The PDK used here is ASAP7 with modified .lib files: the timing, capacitance and power values were changed, while the .lef, .gds and wire RC files are unchanged. All results below are for the modified .lib, and differ from what the original PDK gives.

[config.mk]
export PLATFORM = asap7
export DESIGN_NAME = stepper_move_ctrl
export DESIGN_NICKNAME = d
export VERILOG_FILES = /design/src/rtl/stepper_move_ctrl.sv
export SDC_FILE = /design/constraint.sdc
export NUM_CORES = 1
export LEC_CHECK = 0
export BUFFER_PORTS_ARGS = -buffer_cell BUFx3_ASAP7_75t_R
export CORE_MARGIN = 1.2
export CORE_UTILIZATION = 55
export CORNER = TC
export DETAILED_ROUTE_END_ITERATION = 12
export GPL_ROUTABILITY_DRIVEN = 1
export MAX_ROUTING_LAYER = M5
export PLACE_DENSITY = 0.85
export SKIP_CTS_REPAIR_TIMING = 1
export SLEW_MARGIN = 5
export SYNTH_ARGS = -nofsm -noshare
export SYNTH_HDL_FRONTEND = slang
export SYNTH_SLANG_ARGS = --single-unit
export TC_NLDM_LIB_FILES = /design/modified/asap7sc7p5t_AO_RVT_TT_nldm_211120.lib /design/modified/asap7sc7p5t_INVBUF_RVT_TT_nldm_220122.lib /design/modified/asap7sc7p5t_OA_RVT_TT_nldm_211120.lib /design/modified/asap7sc7p5t_SIMPLE_RVT_TT_nldm_211120.lib /design/modified/asap7sc7p5t_SEQ_RVT_TT_nldm_220123.lib
[constraint.sdc]
# times in ps, capacitances in fF
create_clock -name clk -period 584 [get_ports clk]
set_input_delay 29.2 -clock clk [delete_from_list [all_inputs] [get_ports clk]]
set_output_delay 29.2 -clock clk [all_outputs]
set_load 5 [all_outputs]
[src/rtl/stepper_move_ctrl.sv]
// stepper_move_ctrl
// Accepts one move command at a time (direction, step count, period) and
// emits evenly spaced one-cycle step strobes to a phase sequencer. It keeps a
// wrapping 16-bit signed position and reports completion with a done strobe.
// The period is clamped so the sequencer is never stepped faster than
// MIN_PERIOD allows.
module stepper_move_ctrl #(
  parameter int MIN_PERIOD = 22000,
  parameter int PERIOD_W   = 32
) (
  input  logic                clk,
  input  logic                rst_n,
  input  logic                cmd_valid,
  output logic                cmd_ready,
  input  logic                cmd_dir,
  input  logic [15:0]         cmd_steps,
  input  logic [PERIOD_W-1:0] cmd_period,
  input  logic                abort,
  output logic                step_pulse,
  output logic                step_dir,
  output logic                busy,
  output logic                done,
  output logic [15:0]         position
);

  localparam logic [1:0] S_IDLE = 2'd0;
  localparam logic [1:0] S_RUN  = 2'd1;
  localparam logic [1:0] S_DONE = 2'd2;

  localparam logic [PERIOD_W-1:0] MIN_P = PERIOD_W'(MIN_PERIOD);
  localparam logic [PERIOD_W-1:0] ONE_P = PERIOD_W'(1);

  logic [1:0]          state_reg;
  logic [PERIOD_W-1:0] period_reg;    // effective period latched at acceptance
  logic [PERIOD_W-1:0] cnt_reg;       // cycles left until the next step edge
  logic [15:0]         remain_reg;    // steps still to issue
  logic                dir_reg;       // direction latched at acceptance
  logic                step_pulse_reg;
  logic                step_dir_reg;
  logic [15:0]         position_reg;

  logic [PERIOD_W-1:0] eff_period;
  logic                fire;

  // Clamp the requested period and decide whether this edge issues a step.
  // An abort at the same edge as a due step suppresses that step.
  always_comb begin
    eff_period = cmd_period;
    if (cmd_period < MIN_P) begin
      eff_period = MIN_P;
    end
    fire = (state_reg == S_RUN) && !abort && (remain_reg != 16'd0) &&
           (cnt_reg == '0);
  end

  // Move sequencing: command capture, step spacing and the IDLE/RUN/DONE FSM.
  // The counter is loaded with P-1 at acceptance so the first step edge lands
  // exactly P edges after the acceptance edge.
  always_ff @(posedge clk or negedge rst_n) begin
    if (!rst_n) begin
      state_reg  <= S_IDLE;
      period_reg <= '0;
      cnt_reg    <= '0;
      remain_reg <= 16'd0;
      dir_reg    <= 1'b0;
    end else begin
      case (state_reg)
        S_IDLE: begin
          if (cmd_valid) begin
            dir_reg    <= cmd_dir;
            period_reg <= eff_period;
            cnt_reg    <= eff_period - ONE_P;
            remain_reg <= cmd_steps;
            state_reg  <= (cmd_steps == 16'd0) ? S_DONE : S_RUN;
          end
        end
        S_RUN: begin
          if (abort || remain_reg == 16'd0) begin
            state_reg <= S_DONE;
          end else if (cnt_reg == '0) begin
            remain_reg <= remain_reg - 16'd1;
            cnt_reg    <= period_reg - ONE_P;
          end else begin
            cnt_reg <= cnt_reg - ONE_P;
          end
        end
        S_DONE: begin
          state_reg <= S_IDLE;
        end
        default: begin
          state_reg <= S_IDLE;
        end
      endcase
    end
  end

  // Step strobe, its direction and the position update all land on one edge;
  // step_dir holds its last value between strobes.
  always_ff @(posedge clk or negedge rst_n) begin
    if (!rst_n) begin
      step_pulse_reg <= 1'b0;
      step_dir_reg   <= 1'b0;
      position_reg   <= 16'd0;
    end else begin
      step_pulse_reg <= fire;
      if (fire) begin
        step_dir_reg <= dir_reg;
        position_reg <= dir_reg ? (position_reg + 16'd1) : (position_reg - 16'd1);
      end
    end
  end

  assign cmd_ready  = (state_reg == S_IDLE);
  assign busy       = (state_reg == S_RUN);
  assign done       = (state_reg == S_DONE);
  assign step_pulse = step_pulse_reg;
  assign step_dir   = step_dir_reg;
  assign position   = position_reg;

endmodule
[asap7_excerpts/config.mk]
# Excerpt of asap7/config.mk
# A value set with ?= is a default, which the design's own settings replace.
export DONT_USE_CELLS          = *x1p*_ASAP7* *xp*_ASAP7*
export DONT_USE_CELLS          += SDF* ICG*
export MIN_ROUTING_LAYER       ?= M2
export MIN_CLK_ROUTING_LAYER   ?= M4
export MAX_ROUTING_LAYER       ?= M7
[asap7_excerpts/tech.lef]
# Excerpt of asap7/lef/asap7_tech_1x_201209.lef
LAYER M2
  TYPE ROUTING ;
  DIRECTION HORIZONTAL ;
  WIDTH 0.018 ;
  PITCH 0.045 0.036 ;
END M2
LAYER M3
  TYPE ROUTING ;
  DIRECTION VERTICAL ;
  PITCH 0.036 ;
  WIDTH 0.018 ;
END M3
LAYER M4
  TYPE ROUTING ;
  DIRECTION HORIZONTAL ;
  PITCH 0.048 ;
  WIDTH 0.024 ;
END M4
LAYER M5
  TYPE ROUTING ;
  DIRECTION VERTICAL ;
  PITCH 0.048 ;
  WIDTH 0.024 ;
END M5
LAYER M6
  TYPE ROUTING ;
  DIRECTION HORIZONTAL ;
  PITCH 0.064 ;
  WIDTH 0.032 ;
END M6
LAYER M7
  TYPE ROUTING ;
  DIRECTION VERTICAL ;
  PITCH 0.064 ;
  WIDTH 0.032 ;
  TYPE ROUTING ;
  DIRECTION VERTICAL ;
END M7
# Excerpt of asap7/lef/asap7sc7p5t_28_R_1x_220121a.lef
SITE asap7sc7p5t
  CLASS CORE ;
  SIZE 0.054 BY 0.270 ;
END asap7sc7p5t
[asap7_excerpts/setRC.tcl]
# Excerpt of asap7/setRC.tcl
# kohm/um and fF/um, for estimates until the routed wires are extracted.
set_layer_rc -layer M2 -resistance 4.62311E-02 -capacitance 1.84542E-01
set_layer_rc -layer M3 -resistance 3.63251E-02 -capacitance 1.53955E-01
set_layer_rc -layer M4 -resistance 2.03083E-02 -capacitance 1.89434E-01
set_layer_rc -layer M5 -resistance 1.93005E-02 -capacitance 1.71593E-01
set_layer_rc -layer M6 -resistance 1.18619E-02 -capacitance 1.76146E-01
set_layer_rc -layer M7 -resistance 1.25311E-02 -capacitance 1.47030E-01
set_wire_rc -signal -resistance 3.23151E-02 -capacitance 1.73323E-01
set_wire_rc -clock -resistance 5.13971E-02 -capacitance 1.44549E-01
[asap7_excerpts/modified/cells.lib]
/* modified .lib: these are not the original PDK's values */
/* An excerpt, not the whole library; the values are the modified ones that the flow read. It holds,
   for a selection of cell families, the type with the most total area after synthesis of run 1.
   Some cells of the worst setup path after layout of run 1 are included. Some of that path's arcs
   have their delay table, with only the index points near the path's slews and loads. Where several
   tables fit an arc's edges, the slowest sets its delay; tables that set no delay on this path are
   left out. Further tables are examples, with their first few index points only. All files have the
   units and conditions of the first. Everything else is left out. */
/* /design/modified/asap7sc7p5t_AO_RVT_TT_nldm_211120.lib (modified) */
library (asap7sc7p5t_AO_RVT_TT_nldm_211120) {
  delay_model : table_lookup;
  capacitive_load_unit (1,ff);
  leakage_power_unit : "1pW";
  time_unit : "1ps";
  voltage_unit : "1V";
  nom_voltage : 0.7;
  lu_table_template (delay_template_7x7_x1) {
    variable_1 : input_net_transition;
    variable_2 : total_output_net_capacitance;
  }
  cell (AO21x1_ASAP7_75t_R) {
    area : 0.08748;
    leakage_power () {
      value : 246.306;
    }
    pin (Y) {
      direction : output;
      function : "(A1 * A2) + (B)";
      timing () {
        related_pin : "A2";
        timing_sense : positive_unate;
        timing_type : combinational;
        cell_rise (delay_template_7x7_x1) {
          index_1 ("5, 10, 20");
          index_2 ("0.72, 1.44, 2.88");
          values ( \
            "19.8285, 23.724, 30.8072", \
            "21.6285, 25.5161, 32.6039", \
            "25.0433, 28.9167, 36.0351" \
          );
        }
      }
    }
    pin (A1) {
      direction : input;
      capacitance : 0.378097;
    }
    pin (A2) {
      direction : input;
      capacitance : 0.387614;
    }
    pin (B) {
      direction : input;
      capacitance : 0.388101;
    }
  }
}
/* /design/modified/asap7sc7p5t_INVBUF_RVT_TT_nldm_220122.lib (modified) */
library (asap7sc7p5t_INVBUF_RVT_TT_nldm_211120) {
  lu_table_template (delay_template_7x7_x1) {
    variable_1 : input_net_transition;
    variable_2 : total_output_net_capacitance;
  }
  power_lut_template (power_template_7x7_x1) {
    variable_1 : input_transition_time;
    variable_2 : total_output_net_capacitance;
  }
  cell (BUFx2_ASAP7_75t_R) {
    area : 0.0729;
    leakage_power () {
      value : 251.024;
    }
    pin (Y) {
      direction : output;
      function : "A";
      internal_power () {
        related_pin : "A";
        rise_power (power_template_7x7_x1) {
          index_1 ("5, 10");
          index_2 ("1.44, 2.88");
          values ( \
            "0.196386, 0.205778", \
            "0.192267, 0.200879" \
          );
        }
      }
    }
    pin (A) {
      direction : input;
      capacitance : 0.448794;
    }
  }
  cell (BUFx3_ASAP7_75t_R) {
    area : 0.08748;
    pin (Y) {
      direction : output;
      function : "A";
      timing () {
        related_pin : "A";
        timing_sense : positive_unate;
        timing_type : combinational;
        cell_fall (delay_template_7x7_x1) {
          index_1 ("40, 80, 160");
          index_2 ("1.44, 2.88, 5.76, 11.52");
          values ( \
            "29.3577, 31.7799, 35.7946, 42.7599", \
            "38.2741, 40.8799, 45.1288, 52.3324", \
            "50.4641, 53.429, 58.0302, 65.512" \
          );
        }
      }
    }
    pin (A) {
      direction : input;
      capacitance : 0.528856;
    }
  }
  cell (INVx1_ASAP7_75t_R) {
    area : 0.04374;
    leakage_power () {
      value : 69.576;
    }
    pin (Y) {
      direction : output;
      function : "!A";
      timing () {
        related_pin : "A";
        timing_sense : negative_unate;
        timing_type : combinational;
        cell_rise (delay_template_7x7_x1) {
          index_1 ("5, 10, 20");
          index_2 ("0.72, 1.44");
          values ( \
            "8.56487, 12.2032", \
            "10.7872, 14.4037", \
            "14.3756, 18.9331" \
          );
        }
      }
    }
    pin (A) {
      direction : input;
      capacitance : 0.588932;
    }
  }
}
/* /design/modified/asap7sc7p5t_OA_RVT_TT_nldm_211120.lib (modified) */
library (asap7sc7p5t_OA_RVT_TT_nldm_211120) {
  lu_table_template (delay_template_7x7_x1) {
    variable_1 : input_net_transition;
    variable_2 : total_output_net_capacitance;
  }
  cell (OA211x2_ASAP7_75t_R) {
    area : 0.11664;
    pin (Y) {
      direction : output;
      function : "(A1 * B * C) + (A2 * B * C)";
      timing () {
        related_pin : "B";
        timing_sense : positive_unate;
        timing_type : combinational;
        when : "(A1 * A2 * C)";
        cell_fall (delay_template_7x7_x1) {
          index_1 ("20, 40");
          index_2 ("1.44, 2.88");
          values ( \
            "46.1562, 50.7828", \
            "54.887, 59.4525" \
          );
        }
      }
    }
    pin (A1) {
      direction : input;
      capacitance : 0.468568;
    }
    pin (A2) {
      direction : input;
      capacitance : 0.496232;
    }
    pin (B) {
      direction : input;
      capacitance : 0.37806;
    }
    pin (C) {
      direction : input;
      capacitance : 0.388276;
    }
  }
  cell (OA21x2_ASAP7_75t_R) {
    area : 0.10206;
    leakage_power () {
      value : 401.878;
    }
    pin (Y) {
      direction : output;
      function : "(A1 * B) + (A2 * B)";
    }
    pin (A1) {
      direction : input;
      capacitance : 0.532497;
    }
    pin (A2) {
      direction : input;
      capacitance : 0.561495;
    }
    pin (B) {
      direction : input;
      capacitance : 0.549748;
    }
  }
}
/* /design/modified/asap7sc7p5t_SIMPLE_RVT_TT_nldm_211120.lib (modified) */
library (asap7sc7p5t_SIMPLE_RVT_TT_nldm_211120) {
  lu_table_template (delay_template_7x7_x1) {
    variable_1 : input_net_transition;
    variable_2 : total_output_net_capacitance;
  }
  power_lut_template (power_template_7x7_x1) {
    variable_1 : input_transition_time;
    variable_2 : total_output_net_capacitance;
  }
  cell (AND3x1_ASAP7_75t_R) {
    area : 0.08748;
    leakage_power () {
      value : 279.105;
    }
    pin (Y) {
      direction : output;
      function : "(A * B * C)";
      timing () {
        related_pin : "B";
        timing_sense : positive_unate;
        timing_type : combinational;
        cell_fall (delay_template_7x7_x1) {
          index_1 ("20, 40");
          index_2 ("2.88, 5.76");
          values ( \
            "33.6202, 45.2628", \
            "40.1606, 51.858" \
          );
        }
      }
    }
    pin (A) {
      direction : input;
      capacitance : 0.548472;
    }
    pin (B) {
      direction : input;
      capacitance : 0.514304;
    }
    pin (C) {
      direction : input;
      capacitance : 0.51363;
    }
  }
  cell (FAx1_ASAP7_75t_R) {
    area : 0.20412;
    leakage_power () {
      value : 471.06;
    }
    pin (CON) {
      direction : output;
      function : "(!A * !B) + (!A * !CI) + (!B * !CI)";
      timing () {
        related_pin : "A";
        timing_sense : negative_unate;
        timing_type : combinational;
        cell_rise (delay_template_7x7_x1) {
          index_1 ("5, 10, 20");
          index_2 ("0.72, 1.44, 2.88");
          values ( \
            "27.3953, 35.4316, 51.4164", \
            "29.6773, 37.7903, 53.7554", \
            "33.7605, 41.8633, 57.8921" \
          );
        }
      }
    }
    pin (SN) {
      direction : output;
      function : "(A * B * !CI) + (A * !B * CI) + (!A * B * CI) + (!A * !B * !CI)";
    }
    pin (A) {
      direction : input;
      capacitance : 1.40676;
    }
    pin (B) {
      direction : input;
      capacitance : 1.53747;
    }
    pin (CI) {
      direction : input;
      capacitance : 1.15073;
    }
  }
  cell (NAND2x1_ASAP7_75t_R) {
    area : 0.08748;
    leakage_power () {
      value : 246.336;
    }
    pin (Y) {
      direction : output;
      function : "(!A) + (!B)";
      timing () {
        related_pin : "B";
        timing_sense : negative_unate;
        timing_type : combinational;
        cell_fall (delay_template_7x7_x1) {
          index_1 ("20, 40");
          index_2 ("2.88, 5.76");
          values ( \
            "32.2972, 47.2938", \
            "42.1641, 59.6136" \
          );
        }
      }
    }
    pin (A) {
      direction : input;
      capacitance : 0.881263;
    }
    pin (B) {
      direction : input;
      capacitance : 0.881395;
    }
  }
  cell (NOR2x1_ASAP7_75t_R) {
    area : 0.08748;
    leakage_power () {
      value : 201.874;
    }
    pin (Y) {
      direction : output;
      function : "(!A * !B)";
      timing () {
        related_pin : "A";
        timing_sense : negative_unate;
        timing_type : combinational;
        cell_rise (delay_template_7x7_x1) {
          index_1 ("5, 10, 20");
          index_2 ("0.72, 1.44");
          values ( \
            "14.3391, 18.6737", \
            "16.6621, 21.031", \
            "20.3504, 25.2119" \
          );
        }
      }
    }
    pin (A) {
      direction : input;
      capacitance : 0.700952;
    }
    pin (B) {
      direction : input;
      capacitance : 0.712026;
    }
  }
  cell (OR5x1_ASAP7_75t_R) {
    area : 0.11664;
    leakage_power () {
      value : 218.175;
    }
    pin (Y) {
      direction : output;
      function : "(A) + (B) + (C) + (D) + (E)";
      timing () {
        related_pin : "D";
        timing_sense : positive_unate;
        timing_type : combinational;
        cell_fall (delay_template_7x7_x1) {
          index_1 ("10, 20, 40");
          index_2 ("0.72, 1.44");
          values ( \
            "81.5701, 89.6579", \
            "85.1673, 93.2232", \
            "91.4851, 99.5645" \
          );
        }
      }
    }
    pin (A) {
      direction : input;
      capacitance : 0.454662;
    }
    pin (B) {
      direction : input;
      capacitance : 0.413307;
    }
    pin (C) {
      direction : input;
      capacitance : 0.411845;
    }
    pin (D) {
      direction : input;
      capacitance : 0.4124;
    }
    pin (E) {
      direction : input;
      capacitance : 0.445231;
    }
  }
  cell (TIEHIx1_ASAP7_75t_R) {
    area : 0.04374;
    leakage_power () {
      value : 1.35032;
    }
    pin (H) {
      direction : output;
      function : "1";
    }
  }
  cell (XNOR2x2_ASAP7_75t_R) {
    area : 0.16038;
    leakage_power () {
      value : 463.613;
    }
    pin (Y) {
      direction : output;
      function : "(A * B) + (!A * !B)";
      timing () {
        related_pin : "B";
        timing_sense : negative_unate;
        timing_type : combinational;
        when : "!A";
        cell_rise (delay_template_7x7_x1) {
          index_1 ("10, 20");
          index_2 ("1.44, 2.88");
          values ( \
            "29.7374, 33.0178", \
            "32.7222, 36.0274" \
          );
        }
      }
      internal_power () {
        related_pin : "B";
        when : "!A";
        rise_power (power_template_7x7_x1) {
          index_1 ("5, 10");
          index_2 ("1.44, 2.88, 5.76");
          values ( \
            "0.313402, 0.318419, 0.323348", \
            "0.310868, 0.315677, 0.320426" \
          );
        }
      }
    }
    pin (A) {
      direction : input;
      capacitance : 0.807304;
    }
    pin (B) {
      direction : input;
      capacitance : 0.780489;
    }
  }
}
/* /design/modified/asap7sc7p5t_SEQ_RVT_TT_nldm_220123.lib (modified) */
library (asap7sc7p5t_SEQ_RVT_TT_nldm_220123) {
  lu_table_template (delay_template_7x7) {
    variable_1 : input_net_transition;
    variable_2 : total_output_net_capacitance;
  }
  power_lut_template (passive_power_template_7x1) {
    variable_1 : input_transition_time;
  }
  cell (DFFASRHQNx1_ASAP7_75t_R) {
    area : 0.37908;
    leakage_power () {
      value : 833.924;
    }
    pin (QN) {
      direction : output;
      function : "IQN";
      timing () {
        related_pin : "CLK";
        timing_sense : non_unate;
        timing_type : rising_edge;
        cell_rise (delay_template_7x7) {
          index_1 ("20, 40, 80");
          index_2 ("0.72, 1.44, 2.88");
          values ( \
            "69.894, 76.3447, 86.9164", \
            "76.812, 83.2431, 93.8283", \
            "86.601, 93.0422, 103.627" \
          );
        }
      }
    }
    pin (CLK) {
      direction : input;
      capacitance : 0.421238;
      internal_power () {
        when : "(!D * !RESETN * !SETN * !QN)";
        rise_power (passive_power_template_7x1) {
          index_1 ("5, 10");
          values ( \
            "0.210941, 0.208645" \
          );
        }
      }
    }
    pin (D) {
      direction : input;
      capacitance : 0.511128;
    }
    pin (RESETN) {
      direction : input;
      capacitance : 0.673209;
    }
    pin (SETN) {
      direction : input;
      capacitance : 0.9823;
    }
    ff (IQN,IQNN) {
      clear : "!SETN";
      clocked_on : "CLK";
      next_state : "!D";
      preset : "!RESETN";
    }
  }
}
Results with the modified .lib:
## The excerpt's cells in the synthesized netlist of run 1

Cells by type:

| cell | number | area of all instances (um2) |
|---|---|---|
| DFFASRHQNx1 | 101 | 38.287 |
| BUFx2 | 99 | 7.217 |
| XNOR2x2 | 43 | 6.896 |
| AO21x1 | 75 | 6.561 |
| NOR2x1 | 56 | 4.899 |
| AND3x1 | 46 | 4.024 |
| OA21x2 | 38 | 3.878 |
| OR5x1 | 31 | 3.616 |
| INVx1 | 71 | 3.106 |
| NAND2x1 | 26 | 2.274 |
| OA211x2 | 8 | 0.933 |
| BUFx3 | 3 | 0.262 |
| FAx1 | 1 | 0.204 |
| TIEHIx1 | 1 | 0.044 |
| types not in the excerpt (21) | 206 | 22.482 |
| all cells | 805 | 104.684 |

## Slew, load and delay along the final worst setup path of run 1

Loads are pin plus wire capacitance. Wire resistance can move a delay away from a plain table lookup.

| start of the path | value |
|---|---|
| path kind | register to register |
| clock arrival at the launching flip-flop | 68.1 ps |

Arcs:

| cell | timing arc | transitions | input wire delay (ps) | slew at the input (ps) | fanout | load capacitance (fF) | cell delay (ps) | output arrival (ps) |
|---|---|---|---|---|---|---|---|---|
| DFFASRHQNx1 | CLK to QN | rise to rise | 0.0 | 29.7 | 3 | 2.34 | 86.2 | 154.3 |
| AND4x1 | C to Y | rise to rise | 0.2 | 43.3 | 1 | 1.75 | 50.9 | 205.4 |
| NAND2x1 | B to Y | rise to fall | 0.3 | 29.9 | 5 | 3.27 | 39.3 | 245.1 |
| BUFx3 | A to Y | fall to fall | 0.3 | 50.7 | 12 | 7.34 | 39.5 | 284.9 |
| OR5x1 | D to Y | fall to fall | 1.8 | 24.9 | 1 | 0.84 | 88.0 | 374.8 |
| OA211x2 | B to Y | fall to fall | 0.1 | 30.5 | 4 | 2.64 | 54.5 | 429.4 |
| AND4x2 | B to Y | fall to fall | 0.2 | 22.7 | 7 | 4.83 | 36.4 | 465.9 |
| AND3x1 | B to Y | fall to fall | 0.9 | 26.6 | 7 | 4.76 | 43.1 | 509.9 |
| BUFx3 | A to Y | fall to fall | 0.3 | 45.4 | 5 | 3.36 | 33.5 | 543.7 |
| AND3x1 | C to Y | fall to fall | 0.5 | 14.5 | 2 | 1.69 | 27.2 | 571.4 |
| XNOR2x2 | B to Y | fall to rise | 0.1 | 18.8 | 1 | 0.44 | 30.0 | 601.5 |
| AO21x1 | A2 to Y | rise to rise | 0.0 | 8.5 | 1 | 0.55 | 20.2 | 621.7 |

| at the end point | value |
|---|---|
| data arrival time | 621.8 ps |
| required time | 632.8 ps |
| setup slack | 11.1 ps |

Results with the modified .lib:
==> results.md, run 1 <==
- Chip height: 16.20 µm
- I/O Pins: 74
- Distinct cells, synth: 35
- Max cap viols: 0
- Crit share post-route: 0.9811
- Cell row count: 50
- Die area: 262.3 µm²
- Commonest non-fill, non-tap cell in the layout: BUFx3
- Sequential share of the synthesized area: 0.3657
- Largest net degree at the start of global routing: 79
- First-pass detailed-route iteration total: 4
- Status: finished, violations left
- Clock skew: 6.567 ps
- R2r setup slk: 11 ps
- First-pass GRT wire length: 3.498 mm
- Mean routed wirelength per cell: 2.118 µm
- VDD IR max: 0.003730 V
- FF-to-FF Start: cnt_reg[2]
- Kind of critical path: flop to flop
- Final core occ: 0.6479
- Cell count after synthesis: 805
- Achievable clock frequency: 1745 MHz
- # setup viols final: 0
- Max-slew violations: 0
- Core footprint: 185.2 µm²
- PortBufs: 73
- Total grt overflow: 0
- Gr usage total: 0.1319
- Leak pwr: 0.1994 µW
- Commonest cells after routing, fill and taps aside: BUFx3 (103), DFFASRHQNx1 (101), TIEHIx1 (101)
- RSZ-0062 raised after global routing: no
- Hold Vio Cnt, Final: 1
- Final nets: 1,039
- Worst path max stage delay: 88 ps
- Max H-tree Level: 3
- Syn avg cell area: 0.1300 µm²
- Initial Util: 0.5654
- Total CTS buffers: 9
- Setup TNS Final: 0 ps
- Pwr/cell area: 8519 mW/mm²
- Crit. End Element: flop
- Routed vias/inst: 7.558
- Worst slew pin tran: 250.9 ps
- Share of post-route cells with drive strength above 1: 0.3236
- Max Fanout on Critical Path: 12
- Reg clk slew, reported paths: 30 ps
- CTS tree: built
- Hold Crit Class: input port to asynchronous set/reset pin
- Worst-path cell chain: AND4x1 > NAND2x1 > BUFx3 > OR5x1 > OA211x2 > AND4x2 > AND3x1 > BUFx3 > AND3x1 > XNOR2x2 > AO21x1
- Min cycle time layout: 572.9 ps
- Failing checks: hold timing
- Iter 0 DRT Violations: 248
- Post-synth top area share: 0.3657
- Diode count: 0
- Post-route ant nets: 0
- Routed wire length: 2.307 mm
- Leading area contributor after synthesis: DFFASRHQNx1
- Worst skew pair latency: 69 ps
- CTS Buffer Depth: 2
- YS warnings: 1
- CP max stage cell: OR5x1
- Slew margin rel.: 0.2159
- Area Growth Syn to Fin: 14.60%
- Worst R2R End: cnt_reg[8]
- Global placer's final weighted congestion: 0.6257
- Dpl hpwl: 1.608 mm
- CTS root buf: BUFx4
- Mapped cell area: 104.7 µm²
- CP required: 633 ps
- Vias in the first global route: 7,050
- Register bit count reported by yosys: 101
- CP Launch Type: flop
- Drt drc: 0
- Top cells by area, synth: DFFASRHQNx1 (37%), BUFx2 (6.9%), XNOR2x2 (6.6%)
- Via count: 8,231
- FF-to-FF path depth: 11
- Critical Path AT: 622 ps
- Clock Sinks: 101
- Chip Width: 16.20 µm
- Worst hold margin: -1.126 ps
[layout make-up]
cell class,instances,area [µm²]
fillers,965,65.20
clock inverters,5,0.4228
clock buffers,10,0.9914
repair buffers,172,14.19
tie cells,101,4.418
well taps,100,2.916
flip-flops and latches,101,38.29
multi-input cells,529,55.62
inverters,71,3.120
[how the worst max path moves through the flow]
stage | slack (ps) | endpoint | startpoint
2_1_floorplan | 5 | position[14] | dir_reg
3_3_place_gp | 23 | cnt_reg[28] | cmd_period[25]
3_5_place_dp | 16 | cnt_reg[28] | cmd_period[25]
4_1_cts | 23 | cnt_reg[8] | cnt_reg[2]
5_1_grt | 4 | cnt_reg[8] | cnt_reg[2]
6_report | 11 | cnt_reg[8] | cnt_reg[2]
[cells by family after synthesis]
logic type | count (synthesis) | synth area share
other | 1 | 0.0004178
xor gates and xnor gates | 45 | 0.06894
and+or+nand+nor | 294 | 0.2641
AOI/OAI and AO/OA | 189 | 0.1964
DFF | 101 | 0.3657
buffers and inverters | 174 | 0.1025
adders and majority gates | 1 | 0.001950
[critical path, delay by kind of cell, from the launching register on]
family | cells | cell delay (ps)
simple gates | 6 | 285
buf+inv | 2 | 73
flops | 1 | 86
compound gates | 2 | 75
xor+xnor | 1 | 30
[power breakdown]
part / total, µW / internal, µW / switching (µW)
combinational: 593 / 297 / 296
clock: 103 / 37.4 / 65.2
sequential: 326 / 255 / 70.9
total: 1020 / 590 / 432
[cell usage after synthesis (all sizes together)]
cell type	instances
FA	1
AO21	75
OA31	2
AO221	1
AO211	1
XNOR2	43
OR3	41
AO32	7
AOI21	6
AND3	46
AOI22	13
XOR2	2
OA22	2
OR2	4
OR4	14
DFFASRHQN	101
NAND2	26
AND2	29
OA21	38
INV	71
OA211	8
OAI22	4
NOR2	56
AOI211	1
BUF	103
AO31	1
AND5	7
AND4	40
AO22	12
OAI21	18
OR5	31
TIEHI	1
[per-layer routing]
layer	share of wire	wire (µm)	up-vias	track usage
M7	0	0	-	-
M6	0	0	0	-
M5	0.028	65	0	0.02508
M4	0.12	266	67	0.02159
M3	0.51	1177	668	0.2056
M2	0.35	798	4439	0.2417
M1	-	-	3057	-
[through the flow]
| stage | instance area (µm²) | worst slack (ps) | total power, µW | instances | hold slack (ps) |
|---|---|---|---|---|---|
| 6_report | 120.0 | 11.05 | 1022 | 1089 | -1.126 |
| 5_1_grt | 120.0 | 3.834 | 1060 | 1089 | 0.8801 |
| 4_1_cts | 115.1 | 23.35 | 1006 | 1022 | -24.88 |
| 3_5_place_dp | 113.7 | 16.37 | 906.3 | 1007 | 56.86 |
| 3_3_place_gp | 113.7 | 23.38 | 898.2 | 1007 | 56.12 |
| 2_1_floorplan | 109.1 | 5.144 | 902.7 | 905 | 2.958 |
Power figures use the tool's default switching activity.
==> run 2: changes to the inputs <==
--- a/config.mk
+++ b/config.mk
@@ -13,6 +13,7 @@
 export GPL_ROUTABILITY_DRIVEN = 1
 export MAX_ROUTING_LAYER = M5
 export PLACE_DENSITY = 0.85
+export RECOVER_POWER = 25
 export SKIP_CTS_REPAIR_TIMING = 1
 export SLEW_MARGIN = 5
 export SYNTH_ARGS = -nofsm -noshare
Results with the modified .lib:
==> run 2 against run 1 <==
  * The flow finishes with violations (slew limit)
  * Count of clock-buffer cells in the layout unchanged
  * Sequential share of layout area about the same
  * Sequential power about the same
  * Clock skew about the same
  * Die area unchanged
  * Utilization about the same
  * Critical path depth unchanged
  * Fmax about the same
  * Worst hold slack improved by 4.3 ps
  * Cell area about the same
  * Via count about the same
  * Wire length unchanged
  * Critical path type unchanged
  * Largest cell class unchanged
==> results.md, run 2 (synthesis results as in run 1) <==
- Status: finished, violations left
- Area Growth Syn to Fin: 14.58% (about the same)
- Core footprint: 185.2 µm² (unchanged)
- Total grt overflow: 0 (unchanged)
- Top Family by Delay on Critical Path: simple AND/OR/NAND/NOR gates
- CTS root buf: BUFx4
- Worst hold path depth: 4
- RSZ-0062 raised after global routing: no
- CP max stage cell: OR5x1
- PortBufs: 73 (unchanged)
- Cell count along the critical path: 11 (unchanged)
- Setup TNS Final: 0 ps (unchanged)
- Min cycle time layout: 573.0 ps (+0.009400 ps)
- Final nets: 1,039 (unchanged)
- Failing checks: slew limit
- CP required: 633 ps (about the same)
- Crit. End Element: flop
- Dpl hpwl: 1.608 mm (unchanged)
- Worst slew pin tran: 353.4 ps (+102.5 ps)
- Reg clk slew, reported paths: 30 ps (about the same)
- Critical Path AT: 622 ps (about the same)
- Gr usage total: 0.1319 (unchanged)
- CP Buf/Inv Count: 2 (unchanged)
- Hold Crit Class: input port to flop
- Kind of critical path: flop to flop
- Achievable clock frequency: 1745 MHz (about the same)
- First-pass GRT wire length: 3.498 mm (unchanged)
- Fillcell total: 966 (+0.10%)
- Final core occ: 0.6478 (about the same)
- Chip Width: 16.20 µm (unchanged)
- Mean routed wirelength per cell: 2.118 µm (unchanged)
- Diode count: 0 (unchanged)
- Slew margin rel.: -0.1044 (-0.3203)
- Crit share post-route: 0.9811 (about the same)
- FF-to-FF path depth: 11 (unchanged)
- Chip height: 16.20 µm (unchanged)
- Cell row count: 50 (unchanged)
- Worst skew pair latency: 69 ps (about the same)
- CP Launch Type: flop
- Max-slew violations: 78 (+78)
- CTS Buffer Depth: 2 (unchanged)
- Pwr/cell area: 8522 mW/mm² (about the same)
- Global placer's final weighted congestion: 0.6257 (unchanged)
- Commonest non-fill, non-tap cell in the layout: BUFx3
- Via count: 8,233 (+0.024%)
- I/O Pins: 74 (unchanged)
- Routed wire length: 2.307 mm (unchanged)
- Max Fanout on Critical Path: 12 (unchanged)
- Clock skew: 6.567 ps (+0.00001000 ps)
- Worst path max stage delay: 88 ps (about the same)
- Max cap viols: 0 (unchanged)
- Worst-path cell chain: AND4x1 > NAND2x1 > BUFx3 > OR5x1 > OA211x2 > AND4x2 > AND3x1 > BUFx3 > AND3x1 > XNOR2x2 > AO21x1
- Vias in the first global route: 7,050 (unchanged)
- Largest net degree at the start of global routing: 79 (unchanged)
- Initial Util: 0.5654 (unchanged)
- Share of post-route cells with drive strength above 1: 0.3236 (unchanged)
- Commonest cells after routing, fill and taps aside: BUFx3 (102), DFFASRHQNx1 (101), TIEHIx1 (101)
- Total CTS buffers: 9 (unchanged)
- Post-route ant nets: 0 (unchanged)
- Routed vias/inst: 7.560 (about the same)
- Leak pwr: 0.1994 µW (about the same)
- Clock Sinks: 101 (unchanged)
- Iter 0 DRT Violations: 248 (unchanged)
- VDD IR max: 0.003731 V (about the same)
- CTS tree: built
- Max H-tree Level: 3 (unchanged)
- Die area: 262.3 µm² (unchanged)
- Hold Vio Cnt, Final: 0 (-1)
- First-pass detailed-route iteration total: 4 (unchanged)
- Drt drc: 0 (unchanged)
- # setup viols final: 0 (unchanged)
-- run 2: area by class of cell --
type	instances	area [µm²]	area share
multi-input cells	529	55.62	0.4637
flip-flops and latches	101	38.29	0.3192
repair buffers	172	14.17	0.1181
tie cells	101	4.418	0.03683
inverters	71	3.120	0.02601
well taps	100	2.916	0.02431
clock buffers	10	0.9914	0.008265
clock inverters	5	0.4228	0.003525
-- run 2: per-layer routing --
metal / wire length (µm) / part of all wire / track usage / vias to the layer above
M1: - / - / - / 3057
M2: 798 / 0.35 / 0.2417 / 4445
M3: 1178 / 0.51 / 0.2056 / 664
M4: 266 / 0.12 / 0.02159 / 67
M5: 65 / 0.028 / 0.02508 / 0
M6: 0 / 0 / - / 0
M7: 0 / 0 / - / -
-- run 2: power by group --
group	switching (µW)	internal [µW]
Clock	65.2	37.4
Sequential	70.9	255
Combinational	296	297
-- run 2: tightest hold or removal path, cell delays in order --
cell and delay, ps:
BUFx3 16, INVx1 11, AND3x1 28, AOI21x1 10
-- run 2: worst paths after layout --
kind	from	end	slack (ps)
max	cnt_reg[2]	cnt_reg[8]	11
max in group asynchronous	rst_n	remain_reg[3]	381
min	cmd_period[12]	period_reg[12]	3
min in group asynchronous	rst_n	remain_reg[11]	30
min reg2reg	period_reg[2]	period_reg[2]	68
max reg2reg	cnt_reg[2]	cnt_reg[8]	11
-- run 2: per-stage QoR --
| stage | setup slack [ps] | hold WS [ps] | instances | cell area, µm² | power [µW] |
|---|---|---|---|---|---|
| after CTS | 23.35 | -24.88 | 1022 | 115.1 | 1006 |
| after floorplan | 5.144 | 2.958 | 905 | 109.1 | 902.7 |
| after global placement | 23.38 | 56.12 | 1007 | 113.7 | 898.2 |
| after global routing | 3.834 | 0.8801 | 1089 | 120.0 | 1060 |
| after detailed placement | 16.37 | 56.86 | 1007 | 113.7 | 906.3 |
| final | 11.04 | 3.184 | 1089 | 120.0 | 1022 |
==> run 3: changes to the inputs <==
--- a/config.mk
+++ b/config.mk
@@ -6,13 +6,15 @@
 export NUM_CORES = 1
 export LEC_CHECK = 0
 export BUFFER_PORTS_ARGS = -buffer_cell BUFx3_ASAP7_75t_R
+export CAP_MARGIN = 30
 export CORE_MARGIN = 1.2
-export CORE_UTILIZATION = 55
+export CORE_UTILIZATION = 56
 export CORNER = TC
+export CTS_BUF_LIST = BUFx4_ASAP7_75t_R
 export DETAILED_ROUTE_END_ITERATION = 12
 export GPL_ROUTABILITY_DRIVEN = 1
 export MAX_ROUTING_LAYER = M5
-export PLACE_DENSITY = 0.85
+export PLACE_DENSITY = 0.86
 export RECOVER_POWER = 25
 export SKIP_CTS_REPAIR_TIMING = 1
 export SLEW_MARGIN = 5
Results with the modified .lib:
==> run 3 against run 2 <==
  * The run now ends clean
  * Cell area increased by 0.81%
  * Fmax increased by 1.2%
  * Combinational power about the same
  * Clock skew decreased by 0.57 ps
==> results.md, run 3 (synthesis results as in run 1) <==
- Die area: 258.3 µm² (-1.5%)
- FF-to-FF Start: remain_reg[0]
- CP Launch Type: flop
- Routed vias/inst: 7.562 (about the same)
- Slew margin rel.: 0.3772 (+0.4816)
- Worst Hold End: period_reg[2]
- Pwr/cell area: 8527 mW/mm² (about the same)
- CP max stage cell: DFFASRHQNx1
- Status: completed
- Achievable clock frequency: 1766 MHz (+1.2%)
- Critical Path AT: 614 ps (-8 ps)
- Initial Util: 0.5698 (+0.004487)
- Kind of critical path: flop to flop
- Max H-tree Level: 3 (unchanged)
- PortBufs: 73 (unchanged)
- Int Power: 595.3 µW (+0.92%)
- Reg clk slew, reported paths: 33 ps (+3 ps)
- R2r setup slk: 18 ps (+7 ps)
- CTS root buf: BUFx4
- Hold Vio Cnt, Final: 0 (unchanged)
- CTS Buffer Depth: 2 (unchanged)
- Via count: 8,295 (+0.75%)
- Leak pwr: 0.2009 µW (+0.79%)
- Dpl hpwl: 1.618 mm (+0.67%)
- Final Cell Area: 120.9 µm² (+0.81%)
- # setup viols final: 0 (unchanged)
- CP required: 632 ps (about the same)
- Worst skew pair latency: 70 ps (about the same)
- Worst R2R End: cnt_reg[14]
- I/O Pins: 74 (unchanged)
- RSZ-0062 raised after global routing: no
- Worst-path cell chain: AND4x1 > AND4x1 > AND5x1 > AND4x1 > OR3x1 > BUFx3 > NAND2x1 > BUFx3 > NOR2x1 > AO21x1
- Max cap viols: 0 (unchanged)
- Diode count: 0 (unchanged)
- P_sw: 435.6 µW (+0.82%)
- Clock Sinks: 101 (unchanged)
- Placement Setup Slack: 3.060 ps (-13.31 ps)
- Cell row count: 50 (unchanged)
- Commonest non-fill, non-tap cell in the layout: BUFx3
- Core footprint: 183.7 µm² (-0.79%)
- Vias in the first global route: 7,159 (+1.5%)
- Chip Width: 16.07 µm (-0.77%)
- Worst path max stage delay: 94 ps (+6 ps)
- Worst hold path depth: 4 (unchanged)
- CP Buf/Inv Count: 2 (unchanged)
- Setup TNS Final: 0 ps (unchanged)
- First-pass GRT wire length: 3.475 mm (-0.66%)
- Critical path's most frequent cell: AND4x1
- Largest net degree at the start of global routing: 52 (-34%)
- Sw frac: 0.4224 (about the same)
- Cell count along the critical path: 10 (-1)
- Max Fanout on Critical Path: 51 (+39)
- Multi-input logic area: 55.68 µm² (+0.10%)
- Total grt overflow: 0 (unchanged)
- Top Family by Delay on Critical Path: simple AND/OR/NAND/NOR gates
- Mean routed wirelength per cell: 2.063 µm (-2.6%)
- Post-DP Area: 114.1 µm² (+0.38%)
- Worst slew pin tran: 199.3 ps (-154.1 ps)
- Share of post-route cells with drive strength above 1: 0.3300 (+0.006431)
- Post-route ant nets: 0 (unchanged)
- FF-to-FF path depth: 10 (-1)
- Drt drc: 0 (unchanged)
- Clock skew: 5.999 ps (-0.5686 ps)
- Max-slew violations: 0 (-100%)
- Area Growth Syn to Fin: 15.52%
- Hold Crit Class: input port to flop
- Iter 0 DRT Violations: 208 (-16%)
- Gr usage total: 0.1317 (-0.0001932)
- CTS tree: built
- Final nets: 1,046 (+0.67%)
- Total CTS buffers: 9 (unchanged)
- VDD IR max: 0.002957 V (-21%)
- Crit. End Element: flop
- Commonest cells after routing, fill and taps aside: BUFx3 (105), DFFASRHQNx1 (101), TIEHIx1 (101)
- Routed wire length: 2.263 mm (-1.9%)
- HP Start: cmd_period[2]
- First-pass detailed-route iteration total: 4 (unchanged)
- Fillcell total: 944 (-2.3%)
- Chip height: 16.07 µm (-0.77%)
- Sequential power share: 0.315 (-0.004)
- Setup WS post-layout: 17.68 ps (+6.638 ps)
- Clk pwr share: 0.110 (+0.010)
- Crit share post-route: 0.9697 (-0.01137)
- Min cycle time layout: 566.3 ps (-6.638 ps)
- Global placer's final weighted congestion: 0.6524 (+4.3%)
- Sequential cell area: 38.29 µm² (unchanged)
- Comb pwr share: 0.575 (-0.006)
run 3: changes by cell type in the layout (fill, tap and decap cells not counted):
cell          delta
NOR2x2           +1
NOR2x1           -1
BUFx6f           -1
INVx6            +1
BUFx3            +3
BUFx4            +1
BUFx2            +4
INVx4            +1
CKINVDCx5p33     +1
INVx2            -2
run 3: per-layer routing:
metal | vias up | share of wire | GRT usage | wire length [µm]
M1 | 3072 | - | - | -
M2 | 4526 | 0.34 | 0.2334 | 764
M3 | 623 | 0.52 | 0.2124 | 1172
M4 | 74 | 0.12 | 0.02161 | 261
M5 | 0 | 0.029 | 0.02451 | 65
M6 | 0 | 0 | - | 0
M7 | - | 0 | - | 0
run 3: power by group through the flow:
| stage | clock, µW | sequential [µW] | combinational [µW] |
|---|---|---|---|
| 4_1_cts | 114 | 324 | 579 |
| 5_1_grt | 120 | 331 | 619 |
| 6_report | 113 | 325 | 593 |
| 2_1_floorplan | 0 | 312 | 590 |
| 3_5_place_dp | 0 | 329 | 578 |
| 3_3_place_gp | 0 | 328 | 570 |
run 3: cell type report:
| class | count | area share |
|---|---|---|
| flip-flops and latches | 101 | 0.3166 |
| inverters | 71 | 0.02580 |
| tie cells | 101 | 0.03653 |
| clock inverters | 6 | 0.006872 |
| well taps | 100 | 0.02411 |
| clock buffers | 10 | 0.008440 |
| multi-input cells | 529 | 0.4605 |
| repair buffers | 179 | 0.1212 |
run 3: worst max path at each step:
stage / endpoint / start / slack, ps
2_1_floorplan: position[14] / dir_reg / 5
3_3_place_gp: cnt_reg[28] / cmd_period[25] / 11
3_5_place_dp: cnt_reg[28] / cmd_period[25] / 3
4_1_cts: remain_reg[1] / remain_reg[0] / 21
5_1_grt: cnt_reg[14] / remain_reg[0] / 0.03
6_report: cnt_reg[14] / remain_reg[0] / 18
run 3: metrics by stage:
stage	hold WS (ps)	total power (µW)	utilization	std cells
after floorplan	2.958	902.7	-	905
after global placement	55.95	897.6	0.6194	1009
after detailed placement	41.92	906.4	0.6211	1010
after CTS	-37.38	1017	0.6312	1026
after global routing	1.545	1070	0.6583	1097
final	4.089	1031	0.6583	1097
run 3: tightest hold or removal path: cells and delay by family:
kind | cells | cell delay, ps
AOI/OAI and AO/OA | 1 | 11
and+or+nand+nor | 1 | 32
buffers and inverters | 2 | 25
